This design was run with modified .lib files in place of the original ASAP7 PDK's. Gate delays, capacitances and power were changed (see the excerpt below), so these are not the results of the original ASAP7. The PDK's .lef, .gds and wire RC files are unchanged.

[config.mk]
export PLATFORM = asap7
export DESIGN_NAME = nr4sdp_seq_mult
export DESIGN_NICKNAME = d
export VERILOG_FILES = /design/src/rtl/nr4sdp_seq_mult.sv
export SDC_FILE = /design/constraint.sdc
export NUM_CORES = 1
export LEC_CHECK = 0
export BUFFER_PORTS_ARGS = -buffer_cell BUFx2_ASAP7_75t_R
export CAP_MARGIN = 20
export CORE_MARGIN = 3
export CORE_UTILIZATION = 40
export CORNER = TC
export CTS_CLUSTER_SIZE = 14
export DETAILED_ROUTE_END_ITERATION = 10
export SETUP_SLACK_MARGIN = 50.0
export SYNTH_ARGS = -nofsm -noshare
export SYNTH_HDL_FRONTEND = slang
export SYNTH_SLANG_ARGS = --single-unit
export TC_NLDM_LIB_FILES = /design/modified/asap7sc7p5t_AO_RVT_TT_nldm_211120.lib /design/modified/asap7sc7p5t_INVBUF_RVT_TT_nldm_220122.lib /design/modified/asap7sc7p5t_OA_RVT_TT_nldm_211120.lib /design/modified/asap7sc7p5t_SIMPLE_RVT_TT_nldm_211120.lib /design/modified/asap7sc7p5t_SEQ_RVT_TT_nldm_220123.lib
[constraint.sdc]
# times in ps, capacitances in fF
create_clock -name clk -period 500 [get_ports clk]
set_input_delay 100 -clock clk [delete_from_list [all_inputs] [get_ports clk]]
set_output_delay 100 -clock clk [all_outputs]
set_load 0.5 [all_outputs]
[src/rtl/nr4sdp_seq_mult.sv]
// Sequential signed multiplier. The multiplicand is recoded into non-redundant radix-4
// signed digits (NR4SD+, top digit modified-Booth style). DPC digits are retired per
// cycle into a 2*WIDTH accumulator under a start/busy/done handshake.
module nr4sdp_seq_mult #(
  parameter int unsigned WIDTH = 16,
  parameter int unsigned DPC   = 1
) (
  input  logic                 clk,
  input  logic                 rst_n,
  input  logic                 start,
  input  logic [WIDTH-1:0]     a,
  input  logic [WIDTH-1:0]     b,
  output logic                 busy,
  output logic                 done,
  output logic [2*WIDTH-1:0]   product
);

  localparam int unsigned K  = WIDTH / 2;
  localparam int unsigned L  = K / DPC;
  localparam int unsigned CW = (L > 1) ? $clog2(L) : 1;
  localparam int unsigned PW = 2 * WIDTH;
  localparam logic [CW-1:0] LastIt = CW'(L - 1);

  typedef enum logic {StIdle, StRun} state_e;

  state_e          state_q, state_d;
  logic [WIDTH-1:0] a_q, a_d;
  logic [PW-1:0]   b_q, b_d;
  logic [PW-1:0]   acc_q, acc_d;
  logic [PW-1:0]   prod_q, prod_d;
  logic            c_q, c_d;
  logic [CW-1:0]   cnt_q, cnt_d;
  logic            done_q, done_d;

  logic [PW-1:0]   pp_sum;
  logic            c_out;

  // Recode the next DPC digits (carry chained) and sum their shifted partial products.
  always_comb begin : recode
    logic          carry;
    logic [2:0]    s;
    logic [2:0]    dig;
    logic [PW-1:0] b_sh;
    carry  = c_q;
    pp_sum = '0;
    s      = '0;
    dig    = '0;
    b_sh   = '0;
    for (int j = 0; j < int'(DPC); j++) begin
      dig  = '0;
      s    = {1'b0, a_q[2*j+1], a_q[2*j]} + {2'b00, carry};
      b_sh = b_q << (2 * j);
      if (cnt_q == LastIt && j == int'(DPC) - 1) begin
        // Top digit: -2*a1 + a0 + c == s - 4*a1, i.e. s + 4*a1 modulo 8.
        dig   = s + {a_q[2*j+1], 2'b00};
        carry = 1'b0;
      end else begin
        case (s)
          3'd3:    begin dig = 3'b111; carry = 1'b1; end
          3'd4:    begin dig = 3'b000; carry = 1'b1; end
          default: begin dig = s;      carry = 1'b0; end
        endcase
      end
      case (dig)
        3'b001:  pp_sum = pp_sum + b_sh;
        3'b010:  pp_sum = pp_sum + (b_sh << 1);
        3'b111:  pp_sum = pp_sum + (~b_sh + PW'(1));
        3'b110:  pp_sum = pp_sum + ((~b_sh + PW'(1)) << 1);
        default: pp_sum = pp_sum;
      endcase
    end
    c_out = carry;
  end

  // Next-state: load on start in idle, accumulate while running, publish on last iteration.
  always_comb begin
    state_d = state_q;
    a_d     = a_q;
    b_d     = b_q;
    acc_d   = acc_q;
    prod_d  = prod_q;
    c_d     = c_q;
    cnt_d   = cnt_q;
    done_d  = 1'b0;
    unique case (state_q)
      StIdle: begin
        if (start) begin
          a_d     = a;
          b_d     = {{WIDTH{b[WIDTH-1]}}, b};
          acc_d   = '0;
          c_d     = 1'b0;
          cnt_d   = '0;
          state_d = StRun;
        end
      end
      StRun: begin
        acc_d = acc_q + pp_sum;
        a_d   = a_q >> (2 * DPC);
        b_d   = b_q << (2 * DPC);
        c_d   = c_out;
        cnt_d = cnt_q + 1'b1;
        if (cnt_q == LastIt) begin
          prod_d  = acc_q + pp_sum;
          done_d  = 1'b1;
          c_d     = 1'b0;
          cnt_d   = '0;
          state_d = StIdle;
        end
      end
      default: state_d = StIdle;
    endcase
  end

  // State registers; reset aborts any operation in flight.
  always_ff @(posedge clk or negedge rst_n) begin
    if (!rst_n) begin
      state_q <= StIdle;
      a_q     <= '0;
      b_q     <= '0;
      acc_q   <= '0;
      prod_q  <= '0;
      c_q     <= 1'b0;
      cnt_q   <= '0;
      done_q  <= 1'b0;
    end else begin
      state_q <= state_d;
      a_q     <= a_d;
      b_q     <= b_d;
      acc_q   <= acc_d;
      prod_q  <= prod_d;
      c_q     <= c_d;
      cnt_q   <= cnt_d;
      done_q  <= done_d;
    end
  end

  assign busy    = (state_q == StRun);
  assign done    = done_q;
  assign product = prod_q;

endmodule

[asap7_excerpts/config.mk]
# Some lines of asap7/config.mk
# The design's config.mk overrides what is set with ?=.
export DONT_USE_CELLS          = *x1p*_ASAP7* *xp*_ASAP7*
export DONT_USE_CELLS          += SDF* ICG*
export MIN_ROUTING_LAYER       ?= M2
export MIN_CLK_ROUTING_LAYER   ?= M4
export MAX_ROUTING_LAYER       ?= M7
[asap7_excerpts/tech.lef]
# Some lines of asap7/lef/asap7_tech_1x_201209.lef
LAYER M1
  TYPE ROUTING ;
  DIRECTION VERTICAL ;
  PITCH 0.036 ;
  WIDTH 0.018 ;
END M1
LAYER M2
  TYPE ROUTING ;
  DIRECTION HORIZONTAL ;
  WIDTH 0.018 ;
  PITCH 0.045 0.036 ;
END M2
LAYER M3
  TYPE ROUTING ;
  DIRECTION VERTICAL ;
  PITCH 0.036 ;
  WIDTH 0.018 ;
END M3
LAYER M4
  TYPE ROUTING ;
  DIRECTION HORIZONTAL ;
  PITCH 0.048 ;
  WIDTH 0.024 ;
END M4
LAYER M5
  TYPE ROUTING ;
  DIRECTION VERTICAL ;
  PITCH 0.048 ;
  WIDTH 0.024 ;
END M5
LAYER M6
  TYPE ROUTING ;
  DIRECTION HORIZONTAL ;
  PITCH 0.064 ;
  WIDTH 0.032 ;
END M6
LAYER M7
  TYPE ROUTING ;
  DIRECTION VERTICAL ;
  PITCH 0.064 ;
  WIDTH 0.032 ;
  TYPE ROUTING ;
  DIRECTION VERTICAL ;
END M7
# Some lines of asap7/lef/asap7sc7p5t_28_R_1x_220121a.lef
SITE asap7sc7p5t
  CLASS CORE ;
  SIZE 0.054 BY 0.270 ;
END asap7sc7p5t
[asap7_excerpts/setRC.tcl]
# Some lines of asap7/setRC.tcl
# Resistance in kohm and capacitance in fF, per um of wire. Final timing uses extracted values instead.
set_layer_rc -layer M2 -resistance 4.62311E-02 -capacitance 1.84542E-01
set_layer_rc -layer M3 -resistance 3.63251E-02 -capacitance 1.53955E-01
set_layer_rc -layer M4 -resistance 2.03083E-02 -capacitance 1.89434E-01
set_layer_rc -layer M5 -resistance 1.93005E-02 -capacitance 1.71593E-01
set_layer_rc -layer M6 -resistance 1.18619E-02 -capacitance 1.76146E-01
set_layer_rc -layer M7 -resistance 1.25311E-02 -capacitance 1.47030E-01
set_wire_rc -signal -resistance 3.23151E-02 -capacitance 1.73323E-01
set_wire_rc -clock -resistance 5.13971E-02 -capacitance 1.44549E-01
[asap7_excerpts/modified/cells.lib]
/* Modified .lib (not the original ASAP7 values) */
/* An excerpt, not the whole library; the values are the modified ones that the flow read. Cells:
   for some kinds of gate, the type with the most total area after synthesis. It also covers part of
   the worst setup path after synthesis. Some of that path's arcs have their delay table, with only
   the index points near the path's slews and loads. Of an arc's conditions, only those that set its
   delay on the path are kept. Further tables are examples, with their first few index points only.
   All files have the units and conditions of the first. Everything else is left out. */
/* /design/modified/asap7sc7p5t_AO_RVT_TT_nldm_211120.lib (modified) */
library (asap7sc7p5t_AO_RVT_TT_nldm_211120) {
  delay_model : table_lookup;
  capacitive_load_unit (1,ff);
  leakage_power_unit : "1pW";
  time_unit : "1ps";
  voltage_unit : "1V";
  nom_voltage : 0.7;
  lu_table_template (delay_template_7x7_x1) {
    variable_1 : input_net_transition;
    variable_2 : total_output_net_capacitance;
  }
  power_lut_template (power_template_7x7_x1) {
    variable_1 : input_transition_time;
    variable_2 : total_output_net_capacitance;
  }
  cell (AO21x1_ASAP7_75t_R) {
    area : 0.08748;
    leakage_power () {
      value : 72.7998;
    }
    pin (Y) {
      direction : output;
      function : "(A1 * A2) + (B)";
      internal_power () {
        related_pin : "B";
        when : "(!A1 * !A2)";
        rise_power (power_template_7x7_x1) {
          index_1 ("5, 10");
          index_2 ("0.72, 1.44, 2.88");
          values ( \
            "0.0899541, 0.0935621, 0.0965161", \
            "0.0862517, 0.0896559, 0.0927184" \
          );
        }
      }
    }
    pin (A1) {
      direction : input;
      capacitance : 0.611627;
    }
    pin (A2) {
      direction : input;
      capacitance : 0.627022;
    }
    pin (B) {
      direction : input;
      capacitance : 0.627811;
    }
  }
  cell (AOI221x1_ASAP7_75t_R) {
    area : 0.20412;
    pin (Y) {
      direction : output;
      function : "(!A1 * !B1 * !C) + (!A1 * !B2 * !C) + (!A2 * !B1 * !C) + (!A2 * !B2 * !C)";
      timing () {
        related_pin : "C";
        timing_sense : negative_unate;
        timing_type : combinational;
        when : "(A1 * !A2 * B1 * !B2)";
        cell_rise (delay_template_7x7_x1) {
          index_1 ("5, 10, 20");
          index_2 ("1.44, 2.88, 5.76, 11.52");
          values ( \
            "18.8288, 28.2453, 46.8868, 84.1604", \
            "20.3343, 29.769, 48.4409, 85.7456", \
            "23.6374, 32.944, 51.8525, 89.0454" \
          );
        }
      }
    }
    pin (A1) {
      direction : input;
      capacitance : 0.970505;
    }
    pin (A2) {
      direction : input;
      capacitance : 0.919008;
    }
    pin (B1) {
      direction : input;
      capacitance : 0.970156;
    }
    pin (B2) {
      direction : input;
      capacitance : 0.925216;
    }
    pin (C) {
      direction : input;
      capacitance : 0.956179;
    }
  }
}
/* /design/modified/asap7sc7p5t_INVBUF_RVT_TT_nldm_220122.lib (modified) */
library (asap7sc7p5t_INVBUF_RVT_TT_nldm_211120) {
  lu_table_template (delay_template_7x7_x1) {
    variable_1 : input_net_transition;
    variable_2 : total_output_net_capacitance;
  }
  cell (BUFx2_ASAP7_75t_R) {
    area : 0.0729;
    leakage_power () {
      value : 70.9415;
    }
    pin (Y) {
      direction : output;
      function : "A";
    }
    pin (A) {
      direction : input;
      capacitance : 0.582364;
    }
  }
  cell (BUFx6f_ASAP7_75t_R) {
    area : 0.1458;
    pin (Y) {
      direction : output;
      function : "A";
      timing () {
        related_pin : "A";
        timing_sense : positive_unate;
        timing_type : combinational;
        cell_fall (delay_template_7x7_x1) {
          index_1 ("5, 10");
          index_2 ("2.88, 5.76, 11.52");
          values ( \
            "10.3063, 11.7678, 14.2117", \
            "11.4958, 12.9585, 15.4073" \
          );
        }
      }
    }
    pin (A) {
      direction : input;
      capacitance : 1.31113;
    }
  }
  cell (INVx1_ASAP7_75t_R) {
    area : 0.04374;
    leakage_power () {
      value : 25.0678;
    }
    pin (Y) {
      direction : output;
      function : "!A";
      timing () {
        related_pin : "A";
        timing_sense : negative_unate;
        timing_type : combinational;
        cell_rise (delay_template_7x7_x1) {
          index_1 ("5, 10, 20");
          index_2 ("0.72, 1.44, 2.88");
          values ( \
            "4.69686, 6.69205, 10.5913", \
            "5.91556, 7.89881, 11.7728", \
            "7.88338, 10.3826, 14.3919" \
          );
        }
      }
    }
    pin (A) {
      direction : input;
      capacitance : 0.52074;
    }
  }
}
/* /design/modified/asap7sc7p5t_OA_RVT_TT_nldm_211120.lib (modified) */
library (asap7sc7p5t_OA_RVT_TT_nldm_211120) {
  lu_table_template (delay_template_7x7_x1) {
    variable_1 : input_net_transition;
    variable_2 : total_output_net_capacitance;
  }
  cell (OA211x2_ASAP7_75t_R) {
    area : 0.11664;
    leakage_power () {
      value : 128.341;
    }
    pin (Y) {
      direction : output;
      function : "(A1 * B * C) + (A2 * B * C)";
      timing () {
        related_pin : "B";
        timing_sense : positive_unate;
        timing_type : combinational;
        when : "(A1 * A2 * C)";
        cell_fall (delay_template_7x7_x1) {
          index_1 ("5, 10");
          index_2 ("1.44, 2.88");
          values ( \
            "21.7558, 24.2414", \
            "22.8379, 25.3444" \
          );
        }
      }
    }
    pin (A1) {
      direction : input;
      capacitance : 0.366069;
    }
    pin (A2) {
      direction : input;
      capacitance : 0.387681;
    }
    pin (B) {
      direction : input;
      capacitance : 0.295359;
    }
    pin (C) {
      direction : input;
      capacitance : 0.303341;
    }
  }
}
/* /design/modified/asap7sc7p5t_SIMPLE_RVT_TT_nldm_211120.lib (modified) */
library (asap7sc7p5t_SIMPLE_RVT_TT_nldm_211120) {
  lu_table_template (delay_template_7x7_x1) {
    variable_1 : input_net_transition;
    variable_2 : total_output_net_capacitance;
  }
  power_lut_template (power_template_7x7_x1) {
    variable_1 : input_transition_time;
    variable_2 : total_output_net_capacitance;
  }
  cell (AND3x1_ASAP7_75t_R) {
    area : 0.08748;
    leakage_power () {
      value : 81.6156;
    }
    pin (Y) {
      direction : output;
      function : "(A * B * C)";
      timing () {
        related_pin : "C";
        timing_sense : positive_unate;
        timing_type : combinational;
        cell_fall (delay_template_7x7_x1) {
          index_1 ("20, 40");
          index_2 ("0.72, 1.44, 2.88");
          values ( \
            "19.0577, 21.5534, 26.1469", \
            "24.1592, 26.7606, 31.4713" \
          );
        }
      }
    }
    pin (A) {
      direction : input;
      capacitance : 0.607448;
    }
    pin (B) {
      direction : input;
      capacitance : 0.569605;
    }
    pin (C) {
      direction : input;
      capacitance : 0.568859;
    }
  }
  cell (MAJx2_ASAP7_75t_R) {
    area : 0.13122;
    leakage_power () {
      value : 108.153;
    }
    pin (Y) {
      direction : output;
      function : "(A * B) + (A * C) + (B * C)";
      timing () {
        related_pin : "A";
        timing_sense : positive_unate;
        timing_type : combinational;
        cell_rise (delay_template_7x7_x1) {
          index_1 ("5, 10");
          index_2 ("1.44, 2.88, 5.76");
          values ( \
            "21.5884, 25.4192, 31.9236", \
            "23.058, 26.8812, 33.3853" \
          );
        }
      }
    }
    pin (A) {
      direction : input;
      capacitance : 0.513951;
    }
    pin (B) {
      direction : input;
      capacitance : 0.969831;
    }
    pin (C) {
      direction : input;
      capacitance : 0.824749;
    }
  }
  cell (NAND2x1_ASAP7_75t_R) {
    area : 0.08748;
    leakage_power () {
      value : 52.0042;
    }
    pin (Y) {
      direction : output;
      function : "(!A) + (!B)";
      timing () {
        related_pin : "A";
        timing_sense : negative_unate;
        timing_type : combinational;
        cell_rise (delay_template_7x7_x1) {
          index_1 ("5, 10");
          index_2 ("0.72, 1.44, 2.88");
          values ( \
            "8.30168, 10.673, 15.2982", \
            "9.674, 12.1232, 16.733" \
          );
        }
      }
    }
    pin (A) {
      direction : input;
      capacitance : 1.12881;
    }
    pin (B) {
      direction : input;
      capacitance : 1.12898;
    }
  }
  cell (NOR2x1_ASAP7_75t_R) {
    area : 0.08748;
    leakage_power () {
      value : 35.287;
    }
    pin (Y) {
      direction : output;
      function : "(!A * !B)";
      timing () {
        related_pin : "A";
        timing_sense : negative_unate;
        timing_type : combinational;
        cell_rise (delay_template_7x7_x1) {
          index_1 ("5, 10, 20");
          index_2 ("0.72, 1.44, 2.88");
          values ( \
            "5.98252, 7.79102, 11.3538", \
            "6.95173, 8.77451, 12.3558", \
            "8.49057, 10.5189, 14.1194" \
          );
        }
      }
    }
    pin (A) {
      direction : input;
      capacitance : 0.75102;
    }
    pin (B) {
      direction : input;
      capacitance : 0.762885;
    }
  }
  cell (OR3x1_ASAP7_75t_R) {
    area : 0.08748;
    leakage_power () {
      value : 48.4054;
    }
    pin (Y) {
      direction : output;
      function : "(A) + (B) + (C)";
      timing () {
        related_pin : "C";
        timing_sense : positive_unate;
        timing_type : combinational;
        cell_fall (delay_template_7x7_x1) {
          index_1 ("20, 40");
          index_2 ("0.72, 1.44");
          values ( \
            "35.5252, 39.6199", \
            "39.7295, 43.8645" \
          );
        }
      }
    }
    pin (A) {
      direction : input;
      capacitance : 0.597424;
    }
    pin (B) {
      direction : input;
      capacitance : 0.558593;
    }
    pin (C) {
      direction : input;
      capacitance : 0.558881;
    }
  }
  cell (TIEHIx1_ASAP7_75t_R) {
    area : 0.04374;
    leakage_power () {
      value : 0.771613;
    }
    pin (H) {
      direction : output;
      function : "1";
    }
  }
  cell (XNOR2x2_ASAP7_75t_R) {
    area : 0.16038;
    leakage_power () {
      value : 101.711;
    }
    pin (Y) {
      direction : output;
      function : "(A * B) + (!A * !B)";
      timing () {
        related_pin : "B";
        timing_sense : negative_unate;
        timing_type : combinational;
        when : "!A";
        cell_fall (delay_template_7x7_x1) {
          index_1 ("40, 80");
          index_2 ("2.88, 5.76");
          values ( \
            "29.3132, 33.1108", \
            "32.8991, 36.6851" \
          );
        }
      }
      internal_power () {
        related_pin : "B";
        when : "!A";
        rise_power (power_template_7x7_x1) {
          index_1 ("5, 10, 20");
          index_2 ("1.44, 2.88, 5.76");
          values ( \
            "0.607217, 0.616936, 0.626486", \
            "0.602308, 0.611624, 0.620825", \
            "0.595078, 0.604395, 0.614119" \
          );
        }
      }
    }
    pin (A) {
      direction : input;
      capacitance : 1.00183;
    }
    pin (B) {
      direction : input;
      capacitance : 0.968558;
    }
  }
}
/* /design/modified/asap7sc7p5t_SEQ_RVT_TT_nldm_220123.lib (modified) */
library (asap7sc7p5t_SEQ_RVT_TT_nldm_220123) {
  lu_table_template (delay_template_7x7) {
    variable_1 : input_net_transition;
    variable_2 : total_output_net_capacitance;
  }
  power_lut_template (passive_power_template_7x1) {
    variable_1 : input_transition_time;
  }
  cell (DFFASRHQNx1_ASAP7_75t_R) {
    area : 0.37908;
    leakage_power () {
      value : 213.531;
    }
    pin (QN) {
      direction : output;
      function : "IQN";
      timing () {
        related_pin : "CLK";
        timing_sense : non_unate;
        timing_type : rising_edge;
        cell_fall (delay_template_7x7) {
          index_1 ("5, 10, 20");
          index_2 ("2.88, 5.76, 11.52");
          values ( \
            "42.3461, 50.8065, 64.4238", \
            "43.4356, 51.8959, 65.5162", \
            "45.5529, 54.0148, 67.6362" \
          );
        }
      }
    }
    pin (CLK) {
      direction : input;
      capacitance : 0.430496;
      internal_power () {
        when : "(!D * !RESETN * !SETN * !QN)";
        rise_power (passive_power_template_7x1) {
          index_1 ("5, 10");
          values ( \
            "0.285705, 0.282596" \
          );
        }
      }
    }
    pin (D) {
      direction : input;
      capacitance : 0.522361;
    }
    pin (RESETN) {
      direction : input;
      capacitance : 0.688005;
    }
    pin (SETN) {
      direction : input;
      capacitance : 1.00389;
    }
    ff (IQN,IQNN) {
      clear : "!SETN";
      clocked_on : "CLK";
      next_state : "!D";
      preset : "!RESETN";
    }
  }
}
# results with the modified .lib
-- Cells and area after synthesis, for the excerpt's cell types
- cells by type (cell ; count ; total area (um^2)):
    DFFASRHQNx1 ; 118 ; 44.731
    XNOR2x2 ; 68 ; 10.906
    AO21x1 ; 91 ; 7.961
    OA211x2 ; 67 ; 7.815
    BUFx2 ; 101 ; 7.363
    NAND2x1 ; 82 ; 7.173
    AND3x1 ; 57 ; 4.986
    INVx1 ; 96 ; 4.199
    OR3x1 ; 46 ; 4.024
    MAJx2 ; 20 ; 2.624
    NOR2x1 ; 22 ; 1.925
    AOI221x1 ; 5 ; 1.021
    BUFx6f ; 3 ; 0.437
    TIEHIx1 ; 1 ; 0.044
    other types (33) ; 409 ; 48.945
    all cells ; 1186 ; 154.154

-- Worst setup path after synthesis, arc by arc
Ideal clock, no wire load.
- kind: flip-flop to flip-flop
- launch clock arrival: 0.0 ps
- arc by arc (cell ; arc ; edges ; slew at the input (ps) ; fanout ; load capacitance (fF) ; cell delay (ps)):
    DFFASRHQNx1 ; CLK to QN ; rise to fall ; 0.0 ; 7 ; 4.96 ; 47.4
    OR3x2 ; B to Y ; fall to fall ; 32.4 ; 9 ; 4.95 ; 56.7
    AND3x1 ; C to Y ; fall to fall ; 30.3 ; 3 ; 1.97 ; 25.9
    OR3x1 ; B to Y ; fall to fall ; 15.5 ; 1 ; 0.57 ; 33.2
    AO221x1 ; B1 to Y ; fall to fall ; 12.6 ; 1 ; 0.96 ; 33.6
    AOI221x1 ; C to Y ; fall to rise ; 15.5 ; 4 ; 3.63 ; 36.4
    XNOR2x2 ; B to Y ; rise to fall ; 62.5 ; 6 ; 3.85 ; 32.6
    OR4x1 ; B to Y ; fall to fall ; 13.4 ; 4 ; 2.76 ; 52.7
    OR4x1 ; C to Y ; fall to fall ; 31.9 ; 4 ; 2.43 ; 56.9
    OR3x1 ; C to Y ; fall to fall ; 29.4 ; 1 ; 0.39 ; 35.6
    OA211x2 ; A2 to Y ; fall to fall ; 11.3 ; 1 ; 0.29 ; 18.7
    OA211x2 ; B to Y ; fall to fall ; 7.2 ; 1 ; 1.31 ; 22.0
    BUFx6f ; A to Y ; fall to fall ; 9.4 ; 1 ; 0.52 ; 10.2
- data arrival time: 461.9 ps
- data required time: 495.7 ps
- setup slack: 33.8 ps

# results with the modified .lib
==> results by group <==
Status
  – Status: finished clean

Synth
  – Mapped Area: 154 um^2
  – Prevailing post-synth register cell: DFFASRHQNx1
  – Mapped Cells: 1186
  – Syn avg cell area: about 0.13 um^2
  – Post-synthesis sequential element count: 118
  – Count of different cell masters after synthesis: 47
  – Sequential area share after synthesis: 0.290
  – Asr flop ratio synth: 1.00
  – Yosys warns: 1

Finish
  – Commonest cells after routing, fill and taps aside: DFFASRHQNx1, TIEHIx1, BUFx3
  – P&R area growth vs syn: 13.8%
  – Fin util: 0.467
  – ANT cells: 0
  – Nets: roughly 1400
  – Share of cells above drive strength 1: 0.398

Global routing
  – Total track usage: 0.0684
  – First-pass GRT wire length: roughly 5800 um
  – Vias in the first global route: roughly 11000
  – Largest net degree at the start of global routing: 92
  – Grt ovf: 0

CTS
  – CTS tree: built
  – Clock tree buffer depth: 2
  – Num CTS Buffers: 17
  – # H-tree levels: 4
  – Reg clk slew, reported paths: a little over 10 ps
  – Clk Latency, worst-skew pair: around 57 ps
  – Clock sink count: around 120
  – Clk root buf: BUFx4

Worst setup path
  – Setup crit end kind: register
  – Required time of the critical path: roughly 550 ps
  – Slack of the worst reg-to-reg path: 48 ps
  – WS Path Type: reg2reg
  – CP Launch Type: register
  – CP max FO: 8
  – Arr. time, crit path: 504 ps

Floorplan
  – Vert. Die Dim: 25.6 um
  – Die area: 657 um^2
  – Row cnt: 71
  – Ports: 69
  – Die X: 25.6 um
  – Core Region: approximately 380 um^2
  – Initial Util: 0.410

Timing
  – Setup_tns: 0 ps
  – Max Freq: 2.21 GHz
  – Final setup violating endpoints: 0
  – Clock Skew: roughly 4.4 ps
  – Final Hold Vio Count: 0
  – Rel. slew slack: 0.326
  – Final hold slack: 33.1 ps
  – Setup ws final: 47.9 ps
  – Slew Viols, Final: 0
  – RSZ-0062 raised after global routing: yes
  – Worst-Margin Slew: 216 ps
  – Fin crit period: 452 ps
  – Share of the clock period used by the worst path: 0.904

Detailed routing
  – Drt first pass iters: 4
  – DRT antenna net count: 0
  – Vias per inst: 7.79
  – Iter 0 DRT Violations: just over 300
  – Post-route DRC: 0
  – Total wire length: 3780 um
  – Vias: 12019
  – DR WL/cell: 2.45 um

Placement
  – Port Buffers: slightly below 70
  – Dpl hpwl: between 2000 and 3000 um
  – Pre-CTS WS: 26.1 ps
  – GP Congestion: 0.541

Flow run
  – Max cap viols: 0

Hold path
  – Hold crit path type: reg2reg
[repair_timing]
action                                 CTS  global route
endpoints found under the hold margin    0             0
setup buffers                           48            27
cloned                                   0             1
setup endpoints to repair               17            16
hold buffers                             0             0
pin swaps                               25            37
resized for setup                        8            12
[Yosys cell counts, drive strengths merged, types with 3 or more instances]
master	count	area (um^2)
AND2	39	3.41
AND3	60	5.50
AND4	36	3.72
AND5	14	1.63
AO21	92	8.06
AO221	3	0.437
AO31	10	2.33
AO32	10	1.17
AOI21	59	6.88
AOI211	7	1.22
AOI22	6	0.875
AOI221	5	1.02
BUF	121	9.40
DFFASRHQN	118	44.7
INV	96	4.20
MAJ	20	2.62
NAND2	82	7.17
NAND3	11	1.76
NOR2	22	1.92
NOR3	8	1.28
OA21	54	5.51
OA211	67	7.81
OA22	5	0.729
OA222	5	0.875
OA31	5	1.09
OAI21	30	3.50
OAI22	4	0.583
OR2	24	2.10
OR3	48	4.23
OR4	27	2.77
OR5	7	0.816
XNOR2	68	10.9
XOR2	16	2.57
[path summary, 6_finish.rpt]
check,startpoint,endpoint,cells past startpoint
hold / removal,product[0],product[0],1
max in group asynchronous,rst_n,b_q[2],2
hold reg to reg,product[0],product[0],1
setup / recovery,cnt_q[1],acc_q[30],14
min in group asynchronous,rst_n,done,1
setup reg to reg,cnt_q[1],acc_q[30],14
[flip-flops by register name, summed over array words and instances (netlist names)]
name	count
product	32
done	1
acc_q	32
busy	1
cnt_q	3
b_q	32
a_q	16
c_q	1
[stage by stage]
step	cells	instance area (um^2)
final	1543	175
after global routing	1543	175
after CTS	1515	173
after detailed placement	1437	163
after global placement	1437	163
after floorplan	1303	159
[metal layers]
layer	vias up	track usage	wire length, um
M1	4498	-	-
M4	63	0.0226	377
M7	-	0	0
M5	0	0.0111	61
M6	0	0	0
M2	6770	0.166	1560
M3	688	0.132	1790
[cells by family after synthesis]
group	synth area share
fa+ha+maj	0.0197
simple gates	0.236
xor+xnor	0.0874
other cells	0.000284
buf+inv	0.0882
flops	0.290
compound gates	0.279
[worst max-delay path, stage by stage (launching register included)]
cell         delay (ps)
DFFASRHQNx1          43
OR3x2                45
BUFx3                17
OR4x1                46
OR4x1                43
OA21x2               16
NAND3x2              16
XNOR2x2              27
BUFx3                12
OR2x2                26
OR3x1                36
OR2x2                30
OA21x2               20
AND4x1               19
OR4x2                48
[layout make-up]
type	instances	area, um^2
tie cells	118	5.16
fillers	2027	200
inverters	96	4.23
clock buffers	23	4.27
flip-flops and latches	118	44.7
repair buffers	189	15.9
clock inverters	7	0.496
multi-input cells	850	96.5
well taps	142	4.14
Power is left out: the tool's default activity adds up to more than one toggle a clock period on the data nets, which glitch-free logic cannot reach.
